**config.mk**
```make
export PLATFORM = asap7
export DESIGN_NAME = mesh_link_fifo_flat
export DESIGN_NICKNAME = d
export VERILOG_FILES = /design/src/rtl/mesh_link_fifo_if.sv /design/src/rtl/mesh_link_fifo.sv /design/src/flat_wrapper.sv
export SDC_FILE = /design/constraint.sdc
export NUM_CORES = 1
export LEC_CHECK = 0
export BUFFER_PORTS_ARGS = -buffer_cell BUFx2_ASAP7_75t_R
export CAP_MARGIN = 20
export CORE_UTILIZATION = 65
export CORNER = TC
export CTS_CLUSTER_SIZE = 20
export DETAILED_ROUTE_END_ITERATION = 6
export PLACE_DENSITY_LB_ADDON = 0.3
export REMOVE_ABC_BUFFERS = 1
export SLEW_MARGIN = 20
export SYNTH_ARGS = -nofsm -noshare
export SYNTH_HDL_FRONTEND = slang
export SYNTH_SLANG_ARGS = --single-unit
```
**constraint.sdc**
```tcl
# times in ps, capacitances in fF
create_clock -name HCLK -period 420 [get_ports HCLK]
set_input_delay 0 -clock HCLK [delete_from_list [all_inputs] [get_ports HCLK]]
set_output_delay 0 -clock HCLK [all_outputs]
set_load 5 [all_outputs]
```
**src/rtl/mesh_link_fifo_if.sv**
```systemverilog
// Handshake bundle for mesh_link_fifo.
// The slave modport is the link stage's own view: it takes the upstream
// word stream (In_Req/In_Data) and the downstream acknowledge (Out_Ack),
// and drives In_Ack, the downstream word stream and the status outputs.
// The master modport is the surrounding tiles' view (directions mirrored).
//   In_Req/In_Data/In_Ack          upstream 4-phase word stream
//   Out_Req/Out_Data/Out_Ack       downstream 4-phase word stream
//   Out_Last                       Out_Data closes its packet
//   Fill                           FIFO occupancy
//   Pkt_Count                      packets delivered, wraps
interface mesh_link_fifo_if #(
    parameter int DEPTH = 4,
    parameter int CNT_W = 8
);
    localparam int FILL_W = $clog2(DEPTH) + 1;

    logic              In_Req;
    logic [31:0]       In_Data;
    logic              In_Ack;
    logic              Out_Req;
    logic [31:0]       Out_Data;
    logic              Out_Ack;
    logic              Out_Last;
    logic [FILL_W-1:0] Fill;
    logic [CNT_W-1:0]  Pkt_Count;

    modport slave (
        input  In_Req, In_Data, Out_Ack,
        output In_Ack, Out_Req, Out_Data, Out_Last, Fill, Pkt_Count
    );

    modport master (
        output In_Req, In_Data, Out_Ack,
        input  In_Ack, Out_Req, Out_Data, Out_Last, Fill, Pkt_Count
    );
endinterface

```
**src/rtl/mesh_link_fifo.sv**
```systemverilog
// Mesh link stage between two tiles. Accepts 4-phase words from the sending
// tile, buffers them in a DEPTH-entry FIFO tagged with a packet-last flag
// derived from header framing, and replays them as 4-phase words to the
// receiving tile, counting completed packets.
// Ports:
//   HCLK    clock, rising edge
//   HRESET  synchronous reset, active-high
//   lnk     mesh_link_fifo_if.slave (In_*, Out_*, Fill, Pkt_Count)
// All outputs are registered, so there is no combinational path between
// the upstream and downstream sides.
module mesh_link_fifo #(
    parameter int DEPTH = 4,
    parameter int CNT_W = 8
) (
    input  logic           HCLK,
    input  logic           HRESET,
    mesh_link_fifo_if.slave lnk
);
    localparam int AW = $clog2(DEPTH);
    localparam int FW = AW + 1;

    typedef enum logic       {IN_IDLE, IN_ACK} in_st_t;
    typedef enum logic [1:0] {OUT_IDLE, OUT_REQ, OUT_REL} out_st_t;

    in_st_t           in_st;
    out_st_t          out_st;
    logic [32:0]      mem [DEPTH];     // {last, word}
    logic [AW-1:0]    wr_ptr, rd_ptr;
    logic [FW-1:0]    fill;
    logic             expect_hdr;
    logic [8:0]       words_left;
    logic             in_ack, out_req, out_last;
    logic [31:0]      out_data;
    logic [CNT_W-1:0] pkt_count;

    logic       full, push, pop, push_last;
    logic [8:0] hdr_words;

    // Full is judged on the registered occupancy: a pop in the same cycle
    // does not open a slot until the next cycle.
    assign full      = (fill == FW'(DEPTH));
    assign push      = (in_st == IN_IDLE) && lnk.In_Req && !full;
    assign pop       = (out_st == OUT_REQ) && lnk.Out_Ack;
    assign hdr_words = ({1'b0, lnk.In_Data[15:8]} + 9'd3) >> 2;
    assign push_last = expect_hdr ? (hdr_words == 9'd0) : (words_left == 9'd1);

    // Storage carries no reset; entries are only read when counted in fill.
    always_ff @(posedge HCLK) begin
        if (push) mem[wr_ptr] <= {push_last, lnk.In_Data};
    end

    always_ff @(posedge HCLK) begin
        if (HRESET) begin
            in_st      <= IN_IDLE;
            in_ack     <= 1'b0;
            wr_ptr     <= '0;
            expect_hdr <= 1'b1;
            words_left <= '0;
        end else begin
            case (in_st)
                IN_IDLE: if (push) begin
                    in_ack <= 1'b1;
                    in_st  <= IN_ACK;
                    wr_ptr <= wr_ptr + 1'b1;
                    words_left <= expect_hdr ? hdr_words : words_left - 9'd1;
                    expect_hdr <= push_last;
                end
                IN_ACK: if (!lnk.In_Req) begin
                    in_ack <= 1'b0;
                    in_st  <= IN_IDLE;
                end
                default: in_st <= IN_IDLE;
            endcase
        end
    end

    always_ff @(posedge HCLK) begin
        if (HRESET) begin
            out_st    <= OUT_IDLE;
            out_req   <= 1'b0;
            out_data  <= '0;
            out_last  <= 1'b0;
            rd_ptr    <= '0;
            pkt_count <= '0;
        end else begin
            case (out_st)
                OUT_IDLE: if (fill != '0 && !lnk.Out_Ack) begin
                    out_data <= mem[rd_ptr][31:0];
                    out_last <= mem[rd_ptr][32];
                    out_req  <= 1'b1;
                    out_st   <= OUT_REQ;
                end
                OUT_REQ: if (lnk.Out_Ack) begin
                    out_req   <= 1'b0;
                    rd_ptr    <= rd_ptr + 1'b1;
                    pkt_count <= pkt_count + CNT_W'(out_last);
                    out_st    <= OUT_REL;
                end
                OUT_REL: if (!lnk.Out_Ack) out_st <= OUT_IDLE;
                default: out_st <= OUT_IDLE;
            endcase
        end
    end

    always_ff @(posedge HCLK) begin
        if (HRESET) fill <= '0;
        else if (push && !pop) fill <= fill + 1'b1;
        else if (pop && !push) fill <= fill - 1'b1;
    end

    assign lnk.In_Ack    = in_ack;
    assign lnk.Out_Req   = out_req;
    assign lnk.Out_Data  = out_data;
    assign lnk.Out_Last  = out_last;
    assign lnk.Fill      = fill;
    assign lnk.Pkt_Count = pkt_count;
endmodule

```
**src/flat_wrapper.sv**
```systemverilog
// flat-port wrapper written by rule: the top's interface ports become plain ports
module mesh_link_fifo_flat 
#(
    parameter int DEPTH = 4,
    parameter int CNT_W = 8
)
  (HCLK, HRESET, lnk_In_Req, lnk_In_Data, lnk_Out_Ack, lnk_In_Ack, lnk_Out_Req, lnk_Out_Data, lnk_Out_Last, lnk_Fill, lnk_Pkt_Count);
  mesh_link_fifo_if #(.DEPTH(DEPTH), .CNT_W(CNT_W)) lnk_i ();
  input  logic HCLK;
  input  logic HRESET;
  input wire logic [$bits(lnk_i.In_Req)-1:0] lnk_In_Req;
  input wire logic [$bits(lnk_i.In_Data)-1:0] lnk_In_Data;
  input wire logic [$bits(lnk_i.Out_Ack)-1:0] lnk_Out_Ack;
  output wire logic [$bits(lnk_i.In_Ack)-1:0] lnk_In_Ack;
  output wire logic [$bits(lnk_i.Out_Req)-1:0] lnk_Out_Req;
  output wire logic [$bits(lnk_i.Out_Data)-1:0] lnk_Out_Data;
  output wire logic [$bits(lnk_i.Out_Last)-1:0] lnk_Out_Last;
  output wire logic [$bits(lnk_i.Fill)-1:0] lnk_Fill;
  output wire logic [$bits(lnk_i.Pkt_Count)-1:0] lnk_Pkt_Count;
  assign lnk_i.In_Req = lnk_In_Req;
  assign lnk_i.In_Data = lnk_In_Data;
  assign lnk_i.Out_Ack = lnk_Out_Ack;
  assign lnk_In_Ack = lnk_i.In_Ack;
  assign lnk_Out_Req = lnk_i.Out_Req;
  assign lnk_Out_Data = lnk_i.Out_Data;
  assign lnk_Out_Last = lnk_i.Out_Last;
  assign lnk_Fill = lnk_i.Fill;
  assign lnk_Pkt_Count = lnk_i.Pkt_Count;
  mesh_link_fifo #(.DEPTH(DEPTH), .CNT_W(CNT_W)) u_core (.HCLK(HCLK), .HRESET(HRESET), .lnk(lnk_i));
endmodule
```
==> reports/metrics.csv, run 1 <==
metric,value,unit
cts_tree,done,
period_share,80.4,%
m4_length,207,µm
place_inst,1143,
dpl.hpwl,1.24,mm
worst_pin_slew,220,ps
use_m4,2.61,%
floorplan.initialDensity,66.9,%
grt_pass1_vias,8565,
crit_fanout,66,
drv_cap,0,
setup_slack,82.2,ps
max_freq,2960,MHz
setup.worst_path.class,flip-flop to flip-flop,
grt_overflow,0,
synth.avg_cell_area,0.127,µm²
dp_slack,121,ps
drive_gt1_share,32.9,%
yosys-top-cells-area,"DFFHQNx1 44%, NOR2x1 9.7%, AO21x1 9.2%",
worstSetupEndpointType,flip-flop,
synth_seq_cells,195,
final_net_count,1268,
yosys.area.top_type,DFFHQNx1,
worstPathRequired,499,ps
power.total,2.14,mW
crit_chain,NAND2x2 -> OA21x2 -> AND3x4 -> NOR2x1 -> AO21x1 -> BUFx2,
async_reset_ff_share,0,%
rsz0062_at_grt,false,
die_width,16.1,µm
dr.pass1.iters,4,
setup-tns-final,0,ps
finalSetupViolCount,0,
fin_crit,338,ps
drt-initial-drc-count,188,
relSlewSlack,31.2,%
cts_max_level,4,
numClockSinks,195,
outcome,"finished, final reports clean",
grtUsagem2,24.9,%
max_stage_delay,84,ps
grtUsagem3,23.0,%
syn_inst,1023,
cts_made_buffers,17,
synth.top_cell.area_share,43.9,%
ys.warnings.count,1,
postCtsSetupBuffers,0,
portBuffers,81,
die-height,16.1,µm
clk_latency,88,ps
root_buffer,BUFx4,
vias_per_cell,6.79,
hold-worst-slack,5.31,ps
die_area,260,µm²
grt_pass1_wl,3.83,mm
clock_path_buffers,2,
ioPinCount,82,
ys.flop_type,DFFHQNx1,
m2Wirelength,885,µm
power_leakage,128,nW
hold_viol,0,
grt_max_degree,69,
cp-start-kind,flip-flop,
vias,9142,
antennaDiodeCount,0,
synth_cell_types,31,
rows,51,
cp.arrival,416,ps
core_area,193,µm²
globalplace.congestion,0.536,
fillCellCount,868,
syn2layout_area_growth,17.5,%
clk_pin_slew_worst_paths,18,ps
routedWlPerCell,1.72,µm
clock_skew,7.57,ps
drc,0,
top_usage_layer,M2,
routed-wl-m3,1.17,mm
instances_no_fill,1347,
power.density,14100,nW/µm²
netlist_area,129,µm²
hold_path.class,input pin to flip-flop,
irDropWorstVdd,0.00555,V
grt_usage,10.9,%
synth_seq_area_share,43.9,%
crit_path_top_delay_cell,AND3x4,
antenna_left,0,
finalMaxSlewViolations,0,
drt_wl_total,2.31,mm
==> Yosys cell counts, types with 4 or more instances <==
library cell	instances
INVx1	128
DFFHQNx1	195
BUFx3	25
NAND2x1	106
OR3x1	44
AND4x1	6
AND3x4	4
OAI21x1	5
OA21x2	15
AOI21x1	9
AO21x1	136
BUFx2	32
NOR2x1	143
XNOR2x2	10
AND2x2	12
OA211x2	69
OR4x1	4
BUFx12f	6
AND3x1	50
BUFx6f	5
==> sequential cells by signal (all words and copies together) (netlist names), 2 cells and up <==
register / cells
u_core.lnk.Fill: 3
u_core.lnk.Out_Data: 32
u_core.lnk.Pkt_Count: 8
u_core.mem: 132
u_core.out_st: 2
u_core.rd_ptr: 2
u_core.words_left: 9
u_core.wr_ptr: 2
==> final cells by class <==
| cell class | count | area, µm² | share of cell area [%] |
|---|---|---|---|
| Inverter | 128 | 5.61 | 3.69 |
| Multi-Input combinational cell | 632 | 60.1 | 39.6 |
| Sequential cell | 195 | 56.9 | 37.4 |
| Tap cell | 102 | 2.97 | 1.96 |
| Clock buffer | 25 | 6.18 | 4.07 |
| Clock inverter | 7 | 1.11 | 0.729 |
| Timing Repair Buffer | 258 | 19.1 | 12.6 |
==> layer usage <==
layer | vias to the layer above | part of all wire, %
M7 | - | 0
M1 | 3748 | -
M2 | 4862 | 38
M4 | 63 | 8.9
M6 | 0 | 0
M5 | 0 | 2.4
M3 | 469 | 50
==> cell usage in the layout (no fill, tap or decap), types with 2 or more instances in the layout <==
cell type	instances
AO221x1	2
NAND2x2	2
OR5x1	3
OA21x2	15
BUFx2	254
OA211x2	69
OAI21x1	5
BUFx3	2
AND2x2	12
CKINVDCx5p33	2
XNOR2x2	10
OR4x1	4
OR2x2	3
INVx3	3
BUFx10	17
AOI21x1	9
BUFx6f	2
AND3x1	50
AND4x1	6
AND3x4	4
OR3x1	44
XOR2x2	2
AO21x1	136
NAND2x1	106
AOI211x1	2
DFFHQNx1	194
INVx1	127
NOR2x1	143
BUFx24	6
==> stage by stage <==
stage               utilization (%)  instance area, µm²
detailed placement             68.4                 132
CTS                            78.6                 152
global route                   78.6                 152
floorplan                         -                 123
finish                         78.6                 152
global placement               68.4                 132
==> worst paths after layout <==
path / startpoint / to / slack [ps] / cells after the start
setup reg to reg: u_core.lnk.Fill[1] / u_core.mem[2][10] / 82 / 6
hold / removal: lnk_Out_Ack / u_core.out_st[0] / 5 / 7
hold reg to reg: u_core.lnk.Out_Data[6] / u_core.lnk.Out_Data[6] / 65 / 2
setup / recovery: u_core.lnk.Fill[1] / u_core.mem[2][10] / 82 / 6
==> what timing repair did <==
item,4_1_cts,5_1_grt
hold buffers,171,1
endpoints found under the hold margin,152,1
gates resized for setup,0,0
==> cell families after synthesis <==
group	synth area share [%]
simple gates	26.2
compound gates	18.7
buf+inv	9.60
flops	43.9
xor+xnor	1.62
==> report_power, final <==
part | switching, mW | leakage (nW) | internal [mW]
clock network | 0.211 | 10.4 | 0.325
registers | 0.139 | 44.4 | 0.861
logic | 0.268 | 72.8 | 0.341
==> worst max-delay path, delay by kind of cell, from the launching register on <==
kind	cells	cell delay, ps
flip-flops	1	77
AND/OR/NAND/NOR	3	139
buffers and inverters	1	20
AO/OA/AOI/OAI	2	63
No activity file was read; power rests on OpenSTA's default activity.
==> run 2: changes to the inputs <==
--- a/config.mk
+++ b/config.mk
@@ -7,7 +7,7 @@
 export LEC_CHECK = 0
 export BUFFER_PORTS_ARGS = -buffer_cell BUFx2_ASAP7_75t_R
 export CAP_MARGIN = 20
-export CORE_UTILIZATION = 65
+export CORE_UTILIZATION = 54
 export CORNER = TC
 export CTS_CLUSTER_SIZE = 20
 export DETAILED_ROUTE_END_ITERATION = 6
==> constraint.sdc (replaced) <==
# times in ps, capacitances in fF
create_clock -name HCLK -period 290 [get_ports HCLK]
set_input_delay 0 -clock HCLK [delete_from_list [all_inputs] [get_ports HCLK]]
set_output_delay 0 -clock HCLK [all_outputs]
set_load 5 [all_outputs]
==> run 2 against run 1 <==
Compared with the run above: worst setup slack got worse by 75 ps; total power rose by 36%; register-to-register slack got worse by 75 ps; die area rose by 18%; count of clock-buffer cells in the layout fell by 3; non-clock buffer count rose by 27; largest power group unchanged.
==> reports/metrics.csv, run 2 (same netlist as run 1, synthesis figures left out) <==
metric,value,unit,change
syn2layout_area_growth,18.7,%,was 17.5%
floorplan.initialDensity,54.5,%,was 66.9%
hold-worst-slack,1.93,ps,was 5.31 ps
drv_cap,0,,unchanged
drc,0,,unchanged
grt_pass1_wl,3.90,mm,was 3.83 mm
finalSetupViolCount,0,,unchanged
worstPathRequired,369,ps,was 499 ps
clock_skew,5.58,ps,was 7.57 ps
relSlewSlack,68.3,%,was 31.2%
cp.arrival,361,ps,was 416 ps
cts_resized,0,,unchanged
worstSetupStartpoint,u_core.lnk.Fill[0],,was u_core.lnk.Fill[1]
timing.rr.start,u_core.lnk.Fill[0],,was u_core.lnk.Fill[1]
antenna_left,0,,unchanged
period_share,97.3,%,was 80.4%
grt_max_degree,90,,was 69
instances_no_fill,1385,,was 1347
largest_reg_flops,132,,unchanged
globalplace.congestion,0.549,,was 0.536
setup.worst_path.class,flip-flop to flip-flop,,unchanged
die_area,306,µm²,was 260 µm²
m2Wirelength,990,µm,was 885 µm
worst_pin_slew,101,ps,was 220 ps
rsz0062_at_grt,false,,unchanged
regMostFlops,u_core.mem,,unchanged
top_layer,M5,,unchanged
clk_latency,85,ps,was 88 ps
hold_viol,0,,unchanged
drt-initial-drc-count,160,,was 188
die-height,17.5,µm,was 16.1 µm
irDropWorstVdd,0.00581,V,was 0.00555 V
routed-wl-m3,1.16,mm,was 1.17 mm
cp-start-kind,flip-flop,,unchanged
dpl.hpwl,1.47,mm,was 1.24 mm
power_leakage,132,nW,was 128 nW
vias_per_cell,6.57,,was 6.79
clk_pin_slew_worst_paths,18,ps,about the same
routedWlPerCell,1.71,µm,was 1.72 µm
rows,57,,was 51
hold_buffers,169,,was 171
ioPinCount,82,,unchanged
root_buffer,BUFx4,,unchanged
mostFrequentLayoutCells,"254 x BUFx2, 194 x DFFHQNx1, 143 x NOR2x1",,unchanged
vias,9096,,was 9142
outcome,"finished, final reports clean",,unchanged
postCtsSetupBuffers,0,,unchanged
die_width,17.5,µm,was 16.1 µm
grt_pass1_vias,8515,,was 8565
grt_overflow,0,,unchanged
cts_made_buffers,17,,unchanged
clock_path_buffers,2,,unchanged
drt_wl_total,2.37,mm,was 2.31 mm
max_freq,3540,MHz,was 2960 MHz
cts_tree,done,,unchanged
core_area,238,µm²,was 193 µm²
cts_max_level,4,,unchanged
finalMaxSlewViolations,0,,unchanged
worstSetupEndpointType,flip-flop,,unchanged
crit_fanout,13,,was 66
portBuffers,81,,unchanged
drive_gt1_share,34.3,%,was 32.9%
antennaDiodeCount,0,,unchanged
dr.pass1.iters,3,,was 4
fin_util,64.6,%,was 78.6%
dp_slack,16.0,ps,was 121 ps
grt_usage,9.58,%,was 10.9%
final_net_count,1295,,was 1268
fillCellCount,1221,,was 868
fin_crit,282,ps,was 338 ps
power.density,19000,nW/µm²,was 14100 nW/µm²
hold_path.class,input pin to flip-flop,,unchanged
numClockSinks,195,,unchanged
m4_length,167,µm,was 207 µm
hp-start,HRESET,,was lnk_Out_Ack
final_common_cell,BUFx2,,unchanged
setup_slack,7.70,ps,was 82.2 ps
place_inst,1184,,was 1143
==> run 2: metrics by stage <==
step                instance area, µm²  total power [mW]  setup TNS, ps
CTS                                154              2.93              0
finish                             154              2.93              0
global route                       154              3.01              0
global placement                   136              2.26              0
detailed placement                 136              2.27              0
floorplan                          123              2.15         -13810
==> run 2: final cells by class <==
class	count	area, µm²	share of cell area, %
multi-input combinational	632	60.1	39.2
sequential	195	56.9	37.0
timing repair buffer	285	22.6	14.7
inverter	128	5.61	3.65
clock buffer	22	3.99	2.60
tap	114	3.32	2.16
clock inverter	9	1.08	0.702
==> run 2: where the power goes <==
group / internal, mW / leakage [nW] / switching [mW]
Clock: 0.297 / 6.91 / 0.296
Combinational: 0.502 / 80.6 / 0.388
Sequential: 1.25 / 44.4 / 0.194
Total: 2.05 / 132 / 0.878
==> run 2: worst paths after layout <==
| check | end | slack [ps] | cells past startpoint |
|---|---|---|---|
| worst min register to register | u_core.mem[2][32] | 65 | 3 |
| worst min-delay path | u_core.words_left[0] | 2 | 5 |
| worst max-delay path | u_core.mem[1][10] | 8 | 7 |
| worst max register to register | u_core.mem[1][10] | 8 | 7 |
==> run 2: metal layers <==
layer	vias up	GRT usage [%]
M7	-	0
M6	0	0
M5	0	2.28
M4	50	2.02
M3	365	19.5
M2	4880	22.8
M1	3801	-
==> run 2: worst max-delay path: stages (launching register included) <==
cell	delay, ps
DFFHQNx1	61
NAND2x2	23
OA21x2	37
AND3x4	45
BUFx3	42
NOR2x1	16
AO21x1	24
BUFx2	19
==> run 3: changes to the inputs <==
--- a/config.mk
+++ b/config.mk
@@ -7,8 +7,9 @@
 export LEC_CHECK = 0
 export BUFFER_PORTS_ARGS = -buffer_cell BUFx2_ASAP7_75t_R
 export CAP_MARGIN = 20
-export CORE_UTILIZATION = 54
+export CORE_UTILIZATION = 56
 export CORNER = TC
+export CTS_BUF_LIST = BUFx2_ASAP7_75t_R BUFx4_ASAP7_75t_R BUFx8_ASAP7_75t_R
 export CTS_CLUSTER_SIZE = 20
 export DETAILED_ROUTE_END_ITERATION = 6
 export PLACE_DENSITY_LB_ADDON = 0.3
==> run 3 against run 2 <==
Compared with the run above: final area shrank 1.2%; sequential share of layout area rose by 0.44 points; core utilization grew 1.5 points; global-route usage barely moved; register-to-register slack gained 3 ps; count of clock-buffer cells in the layout fell by 1; via count shrank 0.43%; critical endpoint is now u_core.mem[3][27]; final cell count down 0.72%; fmax is 0.90% higher.
==> reports/metrics.csv, run 3 (same netlist as run 1, synthesis figures left out) <==
metric,value,unit,change
outcome,"finished, final reports clean",,unchanged
drt_wl_total,2.27,mm,was 2.37 mm
internal-power,1.98,mW,was 2.05 mW
vias,9057,,was 9096
critPathTopFamily,simple AND/OR/NAND/NOR gates,,unchanged
pwr-share-comb,31.1,%,was 30.4%
portBuffers,81,,unchanged
crit_chain,NAND2x2 -> OA21x2 -> AND3x4 -> BUFx10 -> NOR2x1 -> AO21x1 -> BUFx2,,was NAND2x2 -> OA21x2 -> AND3x4 -> BUFx3 -> NOR2x1 -> AO21x1 -> BUFx2
grt_pass1_wl,3.84,mm,was 3.90 mm
antennaDiodeCount,0,,unchanged
clock_power_share,18.3,%,was 20.3%
worst_pin_slew,135,ps,was 101 ps
worst_r2r_endpoint,u_core.mem[3][27],,was u_core.mem[1][10]
die-height,17.2,µm,was 17.5 µm
grt_max_degree,73,,was 90
finalMaxSlewViolations,0,,unchanged
core_area,229,µm²,was 238 µm²
clk_pin_slew_worst_paths,20,ps,was 18 ps
min_to,u_core.mem[0][11],,was u_core.words_left[0]
dpl_cell_area,135,µm²,was 136 µm²
grt_pass1_vias,8638,,was 8515
fillCellCount,1210,,was 1221
crit_path_top_delay_cell,DFFHQNx1,,unchanged
rrSetupSlack,10,ps,was 8 ps
worstPathRequired,366,ps,was 369 ps
die_width,17.2,µm,was 17.5 µm
final_area,152,µm²,was 154 µm²
syn2layout_area_growth,17.3,%,was 18.7%
final_net_count,1286,,was 1295
netSwitchingFraction,30.4,%,was 30.0%
instances_no_fill,1375,,was 1385
irDropWorstVdd,0.00611,V,was 0.00581 V
relSlewSlack,57.8,%,was 68.3%
max_freq,3570,MHz,was 3540 MHz
clock_path_buffers,2,,unchanged
drive_gt1_share,33.9,%,was 34.3%
cts_max_level,4,,unchanged
cp.arrival,355,ps,was 361 ps
seqPwrFrac,50.6,%,was 49.3%
place_inst,1177,,was 1184
crit_fanout,43,,was 13
max_stage_delay,66,ps,was 61 ps
fin_crit,280,ps,was 282 ps
clk_latency,80,ps,was 85 ps
dr.pass1.iters,4,,was 3
drc,0,,unchanged
globalplace.congestion,0.529,,was 0.549
hp-start,lnk_In_Data[11],,was HRESET
worstSetupEndpointType,flip-flop,,unchanged
setup.worst_path.class,flip-flop to flip-flop,,unchanged
dpl.hpwl,1.37,mm,was 1.47 mm
drv_cap,0,,unchanged
timing.rr.start,u_core.lnk.Fill[0],,unchanged
grt_overflow,0,,unchanged
rows,56,,was 57
p_sw,865,µW,was 878 µW
mostFrequentLayoutCells,"248 x BUFx2, 194 x DFFHQNx1, 143 x NOR2x1",,"was 254 x BUFx2, 194 x DFFHQNx1, 143 x NOR2x1"
cts_made_buffers,17,,unchanged
regMostFlops,u_core.mem,,unchanged
hold_path.class,input pin to flip-flop,,unchanged
dp_slack,21.3,ps,was 16.0 ps
vias_per_cell,6.59,,was 6.57
routedWlPerCell,1.65,µm,was 1.71 µm
die_area,296,µm²,was 306 µm²
cp-start-kind,flip-flop,,unchanged
grt_usage,9.55,%,was 9.58%
ioPinCount,82,,unchanged
hold_path_depth,5,,unchanged
finalSetupViolCount,0,,unchanged
setup_slack,10.2,ps,was 7.70 ps
fin_util,66.2,%,was 64.6%
clock_skew,4.94,ps,was 5.58 ps
reg2reg_depth,7,,unchanged
antenna_left,0,,unchanged
drt-initial-drc-count,200,,was 160
root_buffer,BUFx4,,unchanged
cts_tree,done,,unchanged
final_common_cell,BUFx2,,unchanged
hold_viol,0,,unchanged
power_leakage,129,nW,was 132 nW
path_buf_inv,2,,unchanged
power.density,18700,nW/µm²,was 19000 nW/µm²
largest_reg_flops,132,,unchanged
numClockSinks,195,,unchanged
floorplan.initialDensity,56.4,%,was 54.5%
period_share,96.5,%,was 97.3%
## run 3: changes by cell type in the layout (fill, tap and decap cells not counted), sizes merged
cell / delta
BUF: -10
INV: +3
CKINVDC: -1
## run 3: stage by stage
stage / total power [mW] / setup TNS, ps / hold slack (ps)
floorplan: 2.15 / -13810 / -4.31
finish: 2.84 / 0 / 5.23
global placement: 2.26 / 0 / 22.1
detailed placement: 2.27 / 0 / 21.8
CTS: 2.84 / 0 / 0.999
global route: 2.93 / -0.378 / 1.98
## run 3: how the worst max path moves through the flow
| stage | start | to | slack (ps) | cells past startpoint |
|---|---|---|---|---|
| 6_report | u_core.lnk.Fill[0] | u_core.mem[3][27] | 10 | 7 |
| 5_1_grt | u_core.lnk.Fill[0] | u_core.mem[0][24] | -0.4 | 7 |
| 4_1_cts | u_core.lnk.Fill[0] | u_core.mem[3][27] | 6 | 7 |
| 3_5_place_dp | u_core.lnk.Fill[0] | u_core.mem[0][32] | 21 | 6 |
| 3_3_place_gp | u_core.lnk.Fill[0] | u_core.mem[0][32] | 24 | 6 |
| 2_1_floorplan | u_core.rd_ptr[1] | u_core.lnk.Out_Data[0] | -325 | 3 |
## run 3: layer usage
metal	share of wire [%]	vias to the layer above	wire, µm	GRT usage, %
M3	49	356	1120	19.6
M2	42	4859	946	22.4
M6	0	0	0	0
M7	0	-	0	0
M5	2.2	0	50	2.27
M1	-	3786	-	-
M4	6.6	56	149	2.18
## run 3: worst reg2reg max path, stage by stage, from the launching register on
cell      delay, ps
DFFHQNx1         66
NAND2x2          25
OA21x2           37
AND3x4           34
BUFx10           30
NOR2x1           41
AO21x1           24
BUFx2            19
## run 3: what timing repair did
| action | CTS | global route |
|---|---|---|
| resized for setup | 0 | 1 |
| setup buffers | 0 | 2 |
| setup endpoints to repair | 0 | 15 |
| endpoints found under the hold margin | 151 | 1 |
| hold buffers | 163 | 1 |
## run 3: power groups by stage
stage                     registers, mW  clock network, mW  logic [mW]
after floorplan                    1.46                  0       0.695
after global placement             1.47                  0       0.790
after detailed placement           1.47                  0       0.799
after CTS                          1.44              0.523       0.880
after global routing               1.45              0.546       0.936
final                              1.44              0.519       0.885
## run 3: final cells by class
type	instances	area (µm²)	area share [%]
well taps	112	3.27	2.15
flip-flops and latches	195	56.9	37.5
inverters	128	5.61	3.70
clock buffers	21	3.30	2.17
multi-input cells	632	60.1	39.6
repair buffers	276	21.6	14.2
clock inverters	11	0.977	0.643
